[src/rtl/obq_gh.sv]
// Outstanding-branch queue holding global-history checkpoints for a gshare predictor.
// Each entry is the pre-update history of one in-flight branch. A mispredict replays the oldest entry through a single rollback cycle.
module obq_gh #(
    parameter int GHT_BIT = 4,
    parameter int DEPTH   = 8
) (
    input  logic                     clock,
    input  logic                     reset,
    input  logic                     push_en,
    input  logic [GHT_BIT-1:0]       push_gh,
    input  logic                     resolve_en,
    input  logic                     resolve_mispredict,
    output logic                     obq_bh_pred_valid,
    output logic [GHT_BIT-1:0]       obq_gh_out,
    output logic                     clear_en,
    output logic                     full,
    output logic                     empty,
    output logic [$clog2(DEPTH):0]   count,
    output logic                     err_ovf,
    output logic                     err_udf
);

    localparam int PW = $clog2(DEPTH);
    localparam int CW = PW + 1;

    typedef enum logic [0:0] {
        NORMAL   = 1'b0,
        ROLLBACK = 1'b1
    } state_t;

    state_t               state_r, state_s;
    logic [GHT_BIT-1:0]   mem_r [DEPTH];
    logic [PW-1:0]        head_r, head_s, tail_r, tail_s;
    logic [CW-1:0]        count_r, count_s;
    logic [GHT_BIT-1:0]   rb_r, rb_s;
    logic                 err_ovf_r, err_ovf_s, err_udf_r, err_udf_s;
    logic                 empty_now_s, full_now_s, good_s, mis_s, wr_s;
    logic                 clear_en_r, clear_en_s, valid_r, valid_s;
    logic [GHT_BIT-1:0]   gh_out_r, gh_out_s;
    logic                 full_r, full_s, empty_r, empty_s;

    // Next-state, pointer/count update and the registered view of the head.
    always_comb begin
        state_s     = state_r;
        head_s      = head_r;
        tail_s      = tail_r;
        count_s     = count_r;
        rb_s        = rb_r;
        err_ovf_s   = err_ovf_r;
        err_udf_s   = err_udf_r;
        empty_now_s = (count_r == {CW{1'b0}});
        full_now_s  = (count_r == CW'(DEPTH));
        good_s      = 1'b0;
        mis_s       = 1'b0;
        wr_s        = 1'b0;
        case (state_r)
            NORMAL: begin
                good_s = resolve_en && !resolve_mispredict && !empty_now_s;
                mis_s  = resolve_en && resolve_mispredict && !empty_now_s;
                if (resolve_en && empty_now_s) begin
                    err_udf_s = 1'b1;
                end else begin
                    err_udf_s = err_udf_r;
                end
                if (push_en && full_now_s && !good_s) begin
                    err_ovf_s = 1'b1;
                end else begin
                    err_ovf_s = err_ovf_r;
                end
                if (mis_s) begin
                    rb_s    = mem_r[head_r];
                    head_s  = {PW{1'b0}};
                    tail_s  = {PW{1'b0}};
                    count_s = {CW{1'b0}};
                    state_s = ROLLBACK;
                end else begin
                    wr_s   = push_en && (!full_now_s || good_s);
                    tail_s = wr_s ? (tail_r + PW'(1'b1)) : tail_r;
                    head_s = good_s ? (head_r + PW'(1'b1)) : head_r;
                    if (wr_s && !good_s) begin
                        count_s = count_r + CW'(1'b1);
                    end else if (good_s && !wr_s) begin
                        count_s = count_r - CW'(1'b1);
                    end else begin
                        count_s = count_r;
                    end
                end
            end
            ROLLBACK: begin
                state_s = NORMAL;
            end
            default: begin
                state_s = NORMAL;
            end
        endcase

        // A push into the slot that becomes head must be forwarded, it is not in mem_r yet.
        if (state_s == ROLLBACK) begin
            clear_en_s = 1'b1;
            valid_s    = 1'b1;
            gh_out_s   = rb_s;
        end else if (count_s != {CW{1'b0}}) begin
            clear_en_s = 1'b0;
            valid_s    = 1'b1;
            gh_out_s   = (wr_s && (head_s == tail_r)) ? push_gh : mem_r[head_s];
        end else begin
            clear_en_s = 1'b0;
            valid_s    = 1'b0;
            gh_out_s   = {GHT_BIT{1'b0}};
        end
        full_s  = (count_s == CW'(DEPTH));
        empty_s = (count_s == {CW{1'b0}});
    end

    // Control state and output registers.
    always_ff @(posedge clock) begin
        if (!reset) begin
            state_r    <= NORMAL;
            head_r     <= {PW{1'b0}};
            tail_r     <= {PW{1'b0}};
            count_r    <= {CW{1'b0}};
            rb_r       <= {GHT_BIT{1'b0}};
            err_ovf_r  <= 1'b0;
            err_udf_r  <= 1'b0;
            clear_en_r <= 1'b0;
            valid_r    <= 1'b0;
            gh_out_r   <= {GHT_BIT{1'b0}};
            full_r     <= 1'b0;
            empty_r    <= 1'b1;
        end else begin
            state_r    <= state_s;
            head_r     <= head_s;
            tail_r     <= tail_s;
            count_r    <= count_s;
            rb_r       <= rb_s;
            err_ovf_r  <= err_ovf_s;
            err_udf_r  <= err_udf_s;
            clear_en_r <= clear_en_s;
            valid_r    <= valid_s;
            gh_out_r   <= gh_out_s;
            full_r     <= full_s;
            empty_r    <= empty_s;
        end
    end

    // Checkpoint storage; contents are don't-care until written.
    always_ff @(posedge clock) begin
        if (reset && wr_s) begin
            mem_r[tail_r] <= push_gh;
        end
    end

    assign obq_bh_pred_valid = valid_r;
    assign obq_gh_out        = gh_out_r;
    assign clear_en          = clear_en_r;
    assign full              = full_r;
    assign empty             = empty_r;
    assign count             = count_r;
    assign err_ovf           = err_ovf_r;
    assign err_udf           = err_udf_r;

endmodule

[config.mk]
export PLATFORM = ihp-sg13g2
export DESIGN_NAME = obq_gh
export DESIGN_NICKNAME = d
export VERILOG_FILES = /design/src/rtl/obq_gh.sv
export SDC_FILE = /design/constraint.sdc
export NUM_CORES = 1
export LEC_CHECK = 0
export BUFFER_PORTS_ARGS = -buffer_cell sg13g2_buf_2
export CAP_MARGIN = 20
export CORE_MARGIN = 24
export CORE_UTILIZATION = 55
export DETAILED_ROUTE_END_ITERATION = 16
export GPL_TIMING_DRIVEN = 0
export PLACE_DENSITY = 0.8
export SLEW_MARGIN = 20
export SYNTH_ARGS = -nofsm -noshare
export SYNTH_HDL_FRONTEND = slang
export SYNTH_SLANG_ARGS = --single-unit
[constraint.sdc]
create_clock -name clock -period 4.05 [get_ports clock]
set_input_delay 0.2025 -clock clock [delete_from_list [all_inputs] [get_ports clock]]
set_output_delay 0.2025 -clock clock [all_outputs]
set_load 0.01 [all_outputs]
==> results of run 1 <==
[cells by family (layout without fill, tap and decap cells)]
logic type | Yosys count | count (layout) | synth area share [%]
other | 1 | 52 | 0.134
AO/OA/AOI/OAI | 35 | 35 | 6.75
buffers and inverters | 29 | 76 | 5.31
flip-flops | 52 | 52 | 46.9
multiplexers | 55 | 55 | 22.8
AND/OR/NAND/NOR | 100 | 100 | 16.7
XOR/XNOR | 5 | 5 | 1.34
[cell usage in the layout (no fill, tap or decap), types with 2 or more instances in the layout]
cell and count:
a21oi_1 10, a221oi_1 7, a22oi_1 4, and2_1 6, and3_1 2, buf_1 24, buf_2 22, buf_4 12
buf_8 4, dfrbpq_1 52, inv_1 14, mux2_1 43, mux4_1 12, nand2_1 20, nand2b_1 6, nand3_1 4
nand3b_1 5, nor2_1 22, nor2_2 2, nor2b_1 7, nor3_1 7, nor4_1 3, o21ai_1 13, or2_1 9
or4_1 3, tiehi 52, xnor2_1 2, xor2_1 3
[worst reg2reg max path: stages, from the launching register on]
cell	delay (ns)
dfrbpq_1	0.20
buf_8	0.08
buf_1	0.14
nor4_2	0.21
buf_1	0.22
nor2_2	0.12
a22oi_1	0.13
buf_2	0.13
buf_1	0.23
mux4_1	0.30
a22oi_1	0.09
nor2b_1	0.12
a221oi_1	0.10
[metal layers]
metal | vias up | share of wire, %
Metal5 | - | 0
Metal4 | 0 | 5.3
Metal3 | 69 | 42
Metal2 | 1049 | 53
Metal1 | 1188 | -
[worst min-delay path by stage]
stage                                  endpoint  slack [ns]
final                     mem_r[1][3]$_DFFE_PP_        0.17
after global routing      mem_r[3][0]$_DFFE_PP_        0.15
after CTS                 mem_r[7][2]$_DFFE_PP_        0.16
after detailed placement   err_udf$_SDFFE_PN0P_        0.29
after global placement     err_udf$_SDFFE_PN0P_        0.28
after floorplan            err_udf$_SDFFE_PN0P_        0.29
[sequential cells by signal, summed over array words and instances, names as in the netlist]
name	count
full	1
state_r	1
count	4
tail_r	3
mem_r	32
empty	1
obq_bh_pred_valid	1
obq_gh_out	4
err_ovf	1
head_r	3
err_udf	1
[through the flow]
stage          power, mW  hold WS [ns]  area, um2
6_report            1.19         0.169       6230
2_1_floorplan      0.945         0.287       5800
4_1_cts             1.19         0.158       6230
3_3_place_gp       0.988         0.277       5950
5_1_grt             1.24         0.151       6230
3_5_place_dp        1.00         0.288       6080
[area by class of cell]
type / instances / area [um2] / area share, %
clock buffers: 9 / 131 / 2.10
tie cells: 52 / 377 / 6.06
flip-flops and latches: 52 / 2550 / 40.9
clock inverters: 4 / 21.8 / 0.350
inverters: 10 / 54.4 / 0.874
plain buffers: 19 / 234 / 3.76
repair buffers: 34 / 278 / 4.46
multi-input cells: 195 / 2590 / 41.5
[power breakdown]
group          internal [mW]  total [mW]  switching (mW)
Clock                 0.0849       0.195           0.110
Sequential             0.773       0.801          0.0282
Combinational          0.107       0.190          0.0824
Total                  0.965        1.19           0.221
==> run metrics, run 1 <==
outcome=finished clean; # diodes=0; Avg WL per Cell=26.3 um; Synth Instances=277; Worst Setup Start Kind=flip-flop; H-tree depth=3; pwr/cell area=190 nW/um2; global routing Metal3 resource utilization=9.61%; Hold Path Class=in2reg; Static Leak=226 nW; Least-Margin Pin Slew=0.404 ns; Post-synth top cells=52 x dfrbpq_1, 43 x mux2_1, 22 x nor2_1; final core utilization=66.7%; Final nets=382; Num CTS Buffers=9; most common cell in the netlist=dfrbpq_1; via density per instance=6.15; Inst Count DP=362; via count of the first global-routing pass=2434; synthesized flop and latch total=52; hold path cells=2; die area=21700 um2; Placement Rows=25; Die H=147 um; Final Max Slew Viols=0; max-fanout violation count=0; die width=147 um; PortBufs=17; slowest stage delay, CP=0.29 ns; DRT antenna net count=0; Worst setup startpoint=count[0]$_SDFF_PN0_; worst r2r src=count[0]$_SDFF_PN0_; routability cong.=0.489; Crit-path slowest cell=mux4_1; fin crit share=54.5%; Unique masters post-synth=33; TNS Setup=0 ns; Max Cap Viol=0; dpl ws=1.90 ns; Yosys top cell area share=46.9%; most used cell, CP=buf_1; initial antenna violation count=0; tap cell count=0; Starting Density=58.1%; final worst setup slack=1.84 ns; Post-Syn Area=5430 um2; Worst R2R End=obq_gh_out[1]$_SDFF_PN0_; share of layout cells above drive strength 1=11.2%; fmax=0.453 GHz; kind of critical path=reg2reg; clock skew=0.00710 ns; WP data required=4.14 ns; YS warnings=1; CTS root buffer=buf_4; Metal3 wire length=4140 um; post-CTS resize count=0; CTS tree=done; Syn Area/Cell=19.6 um2; unrepaired setup endpoints after global routing=no; Metal4 Use GR=0.360%; fill cell count=454; wl on Metal2=5210 um; critical path capture point type=flip-flop; GR Metal2 Demand/Resource=17.5%; Area Overhead vs Synth=14.7%; global route hottest layer=Metal2; Worst-Skew Late Latency=0.24 ns; Worst Setup EP=obq_gh_out[1]$_SDFF_PN0_; clk slew on worst S/H paths=0.05 ns; CP max FO=8; Clock Sinks=52; CP arrival=2.30 ns; crit-path leading delay family=buffers and inverters; min-delay src=push_gh[3]; final wirelength=9870 um; r2r setup slk=1.84 ns; ys flop type=dfrbpq_1; drt initial violations=202; Crit. path cell count=12; grt ovf=0; CTS Hold Buffers Added=0; Remaining DRCs=0; Critical Path, Cell by Cell=buf_8 -> buf_1 -> nor4_2 -> buf_1 -> nor2_2 -> a22oi_1 -> buf_2 -> buf_1 -> mux4_1 -> a22oi_1 -> nor2b_1 -> a221oi_1; largest cells by area after synthesis=dfrbpq_1 47%, mux2_1 14%, mux4_1 8.4%; largest net degree at the start of global routing=9; total core area=9340 um2; R2R depth=12; postcts setup bufs=0; routed wl Metal4=523 um; first-pass GRT wire length=16100 um; Tot GR Track Use=6.62%; Max Root-Sink Buffers=2; Worst slew margin=83.9%; DRT Pass-1 Iters=4; final hold violation count=0; Finished Layout Cells=375; final setup vio count=0; io pins=23; sequential area share after synthesis=46.9%; Worst VDD drop=0.00204 V; CP Buf/Inv Count=5; hpwl dp=7510 um; area leader, netlist=dfrbpq_1; via count=2306; Final min period=2.21 ns
No activity file was read; power rests on OpenSTA's default activity.
==> inputs of run 2 (changes only) <==
Clock period 4.05 ns to 2.1 ns, I/O delays scaled along.
==> run 2 against run 1 <==
  * Clock power rose by 92%
  * Via count fell by 0.17%
  * Design area rose by 0.29%
  * Clock-buffer cell count did not move
  * Global-route usage barely moved
  * Critical path type unchanged
==> run metrics, run 2 (same netlist as run 1, synthesis figures left out) <==
pwr/cell area=367 nW/um2 (was 190 nW/um2); Worst VDD drop=0.00394 V (was 0.00204 V); first-pass GRT wire length=16100 um (about the same); Clock Sinks=52 (unchanged); total core area=9340 um2 (unchanged); Worst slew margin=83.9% (about the same); Area Overhead vs Synth=15.1% (was 14.7%); fmax=0.508 GHz (was 0.453 GHz); Worst-Skew Late Latency=0.23 ns (was 0.24 ns); global routing Metal3 resource utilization=9.59% (was 9.61%); Hold Path Class=in2reg (unchanged); clk slew on worst S/H paths=0.05 ns (about the same); share of layout cells above drive strength 1=12.0% (was 11.2%); Die H=147 um (unchanged); final wirelength=9890 um (was 9870 um); Static Leak=225 nW (was 226 nW); global route hottest layer=Metal2 (unchanged); unrepaired setup endpoints after global routing=no (unchanged); critical path capture point type=flip-flop (unchanged); Starting Density=58.1% (unchanged); WP data required=2.19 ns (was 4.14 ns); via count of the first global-routing pass=2430 (was 2434); Top reg by flops=mem_r (unchanged); drt initial violations=185 (was 202); DRT antenna net count=0 (unchanged); routability cong.=0.489 (unchanged); kind of critical path=reg2reg (unchanged); grt ovf=0 (unchanged); final core utilization=66.9% (was 66.7%); Tot GR Track Use=6.62% (about the same); fin crit share=93.7% (was 54.5%); io pins=23 (unchanged); Remaining DRCs=0 (unchanged); H-tree depth=3 (unchanged); Placement Rows=25 (unchanged); via count=2302 (was 2306); max-fanout violation count=0 (unchanged); final hold violation count=0 (unchanged); max reg flops=32 (unchanged); largest net degree at the start of global routing=9 (unchanged); Num CTS Buffers=9 (unchanged); initial antenna violation count=0 (unchanged); via density per instance=6.12 (was 6.15); final setup vio count=0 (unchanged); die area=21700 um2 (unchanged); outcome=finished clean (unchanged); TNS Setup=0 ns (unchanged); Metal4 Use GR=0.360% (unchanged); CTS Hold Buffers Added=0 (unchanged); GR Metal2 Demand/Resource=17.5% (unchanged); Final nets=383 (was 382); Final Max Slew Viols=0 (unchanged); Inst Count DP=362 (unchanged); tap cell count=0 (unchanged); clock skew=0.00742 ns (was 0.00710 ns); Finished Layout Cells=376 (was 375); commonest non-fill, non-tap cells in the layout=52 x dfrbpq_1, 52 x tiehi, 43 x mux2_1 (unchanged); # diodes=0 (unchanged); CTS root buffer=buf_4 (unchanged); Avg WL per Cell=26.3 um (about the same); DRT Pass-1 Iters=4 (unchanged); PortBufs=17 (unchanged); Least-Margin Pin Slew=0.404 ns (about the same); CTS tree=done (unchanged); CP max FO=8 (unchanged); Max Root-Sink Buffers=2 (unchanged); Max Cap Viol=0 (unchanged); Worst Setup Start Kind=flip-flop (unchanged); die width=147 um (unchanged); CP arrival=2.06 ns (was 2.30 ns); hpwl dp=7510 um (unchanged); Final min period=1.97 ns (was 2.21 ns)
run 2: cell types whose count changed in the layout (fill, tap and decap cells not counted), sizes merged:
cell	previous run	this run
buf	62	63
run 2: where the power goes:
part	internal, mW	switching, mW
clock	0.164	0.211
sequential	1.49	0.0549
combinational	0.210	0.161
total	1.86	0.427
run 2: worst paths after layout:
check	cells after the start	endpoint	slack (ns)	start
max reg2reg	10	obq_gh_out[0]$_SDFF_PN0_	0.13	count[0]$_SDFF_PN0_
max	10	obq_gh_out[0]$_SDFF_PN0_	0.13	count[0]$_SDFF_PN0_
min	2	mem_r[1][3]$_DFFE_PP_	0.07	push_gh[3]
min reg2reg	2	err_udf$_SDFFE_PN0P_	0.30	err_udf$_SDFFE_PN0P_
run 2: layout make-up:
cell class / count / area [um2]
repair buffers: 35 / 296
flip-flops and latches: 52 / 2550
inverters: 10 / 54.4
clock inverters: 4 / 21.8
clock buffers: 9 / 131
plain buffers: 19 / 234
multi-input cells: 195 / 2590
fillers: 452 / 3100
tie cells: 52 / 377
run 2: critical path, stage by stage (launching register included):
cell	delay [ns]
dfrbpq_1	0.21
buf_8	0.08
buf_1	0.16
nor4_2	0.07
buf_1	0.09
nor4_1	0.26
xor2_1	0.36
mux2_1	0.23
a221oi_1	0.15
or4_1	0.11
nand3_1	0.11
run 2: metrics by stage:
stage	cell area (um2)	total power, mW	worst slack [ns]	hold slack (ns)
2_1_floorplan	5800	1.82	0.500	0.190
3_3_place_gp	5950	1.90	0.200	0.277
3_5_place_dp	6080	1.93	-0.0531	0.288
4_1_cts	6230	2.30	0.00817	0.0602
5_1_grt	6250	2.39	0.0226	0.0536
6_report	6250	2.29	0.133	0.0735
run 2: per-layer routing:
layer | vias up | wire length (um)
Metal5 | - | 48
Metal4 | 3 | 560
Metal3 | 73 | 4080
Metal2 | 1037 | 5200
Metal1 | 1189 | -
run 2: timing repair:
| item | in CTS | in global routing |
|---|---|---|
| setup buffers | 0 | 1 |
| setup endpoints to repair | 2 | 4 |
| gates cloned | 0 | 0 |
| gates resized for setup | 2 | 2 |
| pin swaps | 0 | 1 |
==> inputs of run 3 (changes only) <==
Settings changed: CORE_UTILIZATION 55 to 60, PLACE_DENSITY 0.8 to 0.86.
==> run 3 against run 2 <==
  * Total power shrank 0.13%
  * Register-to-register slack gained 0.04 ns
  * Maximum frequency grew 1.9%
  * Largest cell class unchanged
  * Non-clock buffer count is the same
  * Combinational power is essentially flat
==> run metrics, run 3 (same netlist as run 1, synthesis figures left out) <==
unrepaired setup endpoints after global routing=no (unchanged); min-delay src=push_gh[3] (unchanged); CP arrival=2.03 ns (was 2.06 ns); kind of critical path=reg2reg (unchanged); R2R depth=9 (was 10); switching power=0.425 mW (was 0.427 mW); die width=143 um (was 147 um); Avg WL per Cell=25.8 um (was 26.3 um); via density per instance=6.12 (about the same); Metal3 wire length=4030 um (was 4080 um); Starting Density=63.0% (was 58.1%); clock skew=0.00797 ns (was 0.00742 ns); max reg flops=32 (unchanged); Num CTS Buffers=9 (unchanged); routed wl Metal4=611 um (was 560 um); final hold violation count=0 (unchanged); dpl ws=0.0274 ns (was -0.0531 ns); final core utilization=72.6% (was 66.9%); H-tree depth=3 (unchanged); final worst setup slack=0.170 ns (was 0.133 ns); Top reg by flops=mem_r (unchanged); Static Leak=182 nW (was 225 nW); hpwl dp=7390 um (was 7510 um); DRT antenna net count=0 (unchanged); Final min period=1.93 ns (was 1.97 ns); CTS root buffer=buf_4 (unchanged); combinational power share=16.1% (was 16.2%); Hold Path Class=in2reg (unchanged); most used cell, CP=buf_1 (unchanged); Area Overhead vs Synth=15.3% (was 15.1%); fin area=6260 um2 (was 6250 um2); first-pass GRT wire length=15700 um (was 16100 um); post-layout power=2.29 mW (about the same); final setup vio count=0 (unchanged); Worst-Skew Late Latency=0.23 ns (about the same); routability cong.=0.466 (was 0.489); grt ovf=0 (unchanged); Remaining DRCs=0 (unchanged); via count of the first global-routing pass=2360 (was 2430); tap cell count=0 (unchanged); largest net degree at the start of global routing=9 (unchanged); drt initial violations=194 (was 185); fmax=0.518 GHz (was 0.508 GHz); # diodes=0 (unchanged); Tot GR Track Use=7.05% (was 6.62%); final wirelength=9710 um (was 9890 um); io pins=23 (unchanged); clk slew on worst S/H paths=0.05 ns (about the same); Final nets=383 (unchanged); Worst VDD drop=0.00336 V (was 0.00394 V); fin crit share=91.9% (was 93.7%); Worst Setup EP=obq_gh_out[0]$_SDFF_PN0_ (unchanged); outcome=finished clean (unchanged); initial antenna violation count=0 (unchanged); share of layout cells above drive strength 1=12.2% (was 12.0%); die area=20500 um2 (was 21700 um2); max-fanout violation count=0 (unchanged); critical path capture point type=flip-flop (unchanged); Die H=143 um (was 147 um); TNS Setup=0 ns (unchanged); CTS tree=done (unchanged); sw frac=18.6% (about the same); Max Root-Sink Buffers=2 (unchanged); Placement Rows=24 (was 25); Max Cap Viol=0 (unchanged); Worst slew margin=85.8% (was 83.9%); via count=2300 (was 2302); commonest non-fill, non-tap cells in the layout=52 x dfrbpq_1, 52 x tiehi, 43 x mux2_1 (unchanged); Final Max Slew Viols=0 (unchanged); Critical Path, Cell by Cell=buf_1 -> buf_1 -> nand2_1 -> nor4_2 -> xor2_1 -> mux2_1 -> a221oi_1 -> or4_1 -> nand3_1 (was buf_8 -> buf_1 -> nor4_2 -> buf_1 -> nor4_1 -> xor2_1 -> mux2_1 -> a221oi_1 -> or4_1 -> nand3_1); PortBufs=17 (unchanged); worst r2r src=head_r[1]$_SDFF_PN0_ (was count[0]$_SDFF_PN0_); total core area=8620 um2 (was 9340 um2); r2r setup slk=0.17 ns (was 0.13 ns); pwr/cell area=366 nW/um2 (was 367 nW/um2); Placed Area=6080 um2 (unchanged); Worst R2R End=obq_gh_out[0]$_SDFF_PN0_ (unchanged); P_int=1.86 mW (about the same); WP data required=2.20 ns (was 2.19 ns); wl on Metal2=5020 um (was 5200 um); slowest stage delay, CP=0.26 ns (was 0.36 ns); Worst Setup Start Kind=flip-flop (unchanged); DRT Pass-1 Iters=4 (unchanged); sequential power share=67.4% (about the same); Worst setup startpoint=head_r[1]$_SDFF_PN0_ (was count[0]$_SDFF_PN0_); Clock Sinks=52 (unchanged); Crit-path slowest cell=xor2_1 (unchanged); CP max FO=8 (unchanged); Least-Margin Pin Slew=0.355 ns (was 0.404 ns); Clk pwr share=16.5% (was 16.4%)
run 3: changes by cell type in the layout (fill, tap and decap cells not counted):
cell | previous run | this run
nor4_2 | 1 | 2
nor4_1 | 3 | 2
run 3: through the flow:
step | hold WS (ns) | instances
finish | 0.0675 | 376
global route | 0.0311 | 376
CTS | 0.0507 | 375
floorplan | 0.190 | 328
global placement | 0.275 | 345
detailed placement | 0.279 | 362
run 3: power groups by stage:
stage	clock [mW]	sequential [mW]	combinational (mW)
floorplan	0	1.55	0.272
global route	0.434	1.55	0.408
detailed placement	0	1.56	0.364
CTS	0.391	1.54	0.367
finish	0.377	1.54	0.369
global placement	0	1.56	0.343
run 3: repair_timing:
item / in CTS / in global routing
resized for setup: 0 / 5
hold buffers: 0 / 0
endpoints found under the setup margin: 0 / 4
setup buffers: 0 / 1
hold endpoints to repair: 0 / 0
run 3: layout make-up:
cell class              count  area (um2)
repair buffers             35         296
clock inverters             4        21.8
tie cells                  52         377
fillers                   393        2360
multi-input cells         195        2600
flip-flops and latches     52        2550
inverters                  10        54.4
plain buffers              19         234
clock buffers               9         131
run 3: worst min path at each step:
stage | cells after the start | endpoint | slack [ns]
6_report | 2 | mem_r[3][3]$_DFFE_PP_ | 0.07
5_1_grt | 2 | mem_r[7][1]$_DFFE_PP_ | 0.03
4_1_cts | 2 | mem_r[3][3]$_DFFE_PP_ | 0.05
3_5_place_dp | 2 | err_udf$_SDFFE_PN0P_ | 0.28
3_3_place_gp | 2 | err_udf$_SDFFE_PN0P_ | 0.27
2_1_floorplan | 2 | err_ovf$_SDFFE_PN0P_ | 0.19
run 3: metal layers:
layer / vias up / share of wire, % / global-route usage, %
Metal2: 1023 / 52 / 19.5
Metal5: - / 0.46 / 0
Metal4: 2 / 6.3 / 0.0230
Metal3: 89 / 42 / 9.89
Metal1: 1186 / - / -
run 3: critical path, delay by kind of cell (launching register included):
kind	cells	cell delay [ns]
simple gates	4	0.56
buf+inv	2	0.39
xor+xnor	1	0.26
flops	1	0.21
mux	1	0.21
compound gates	1	0.17
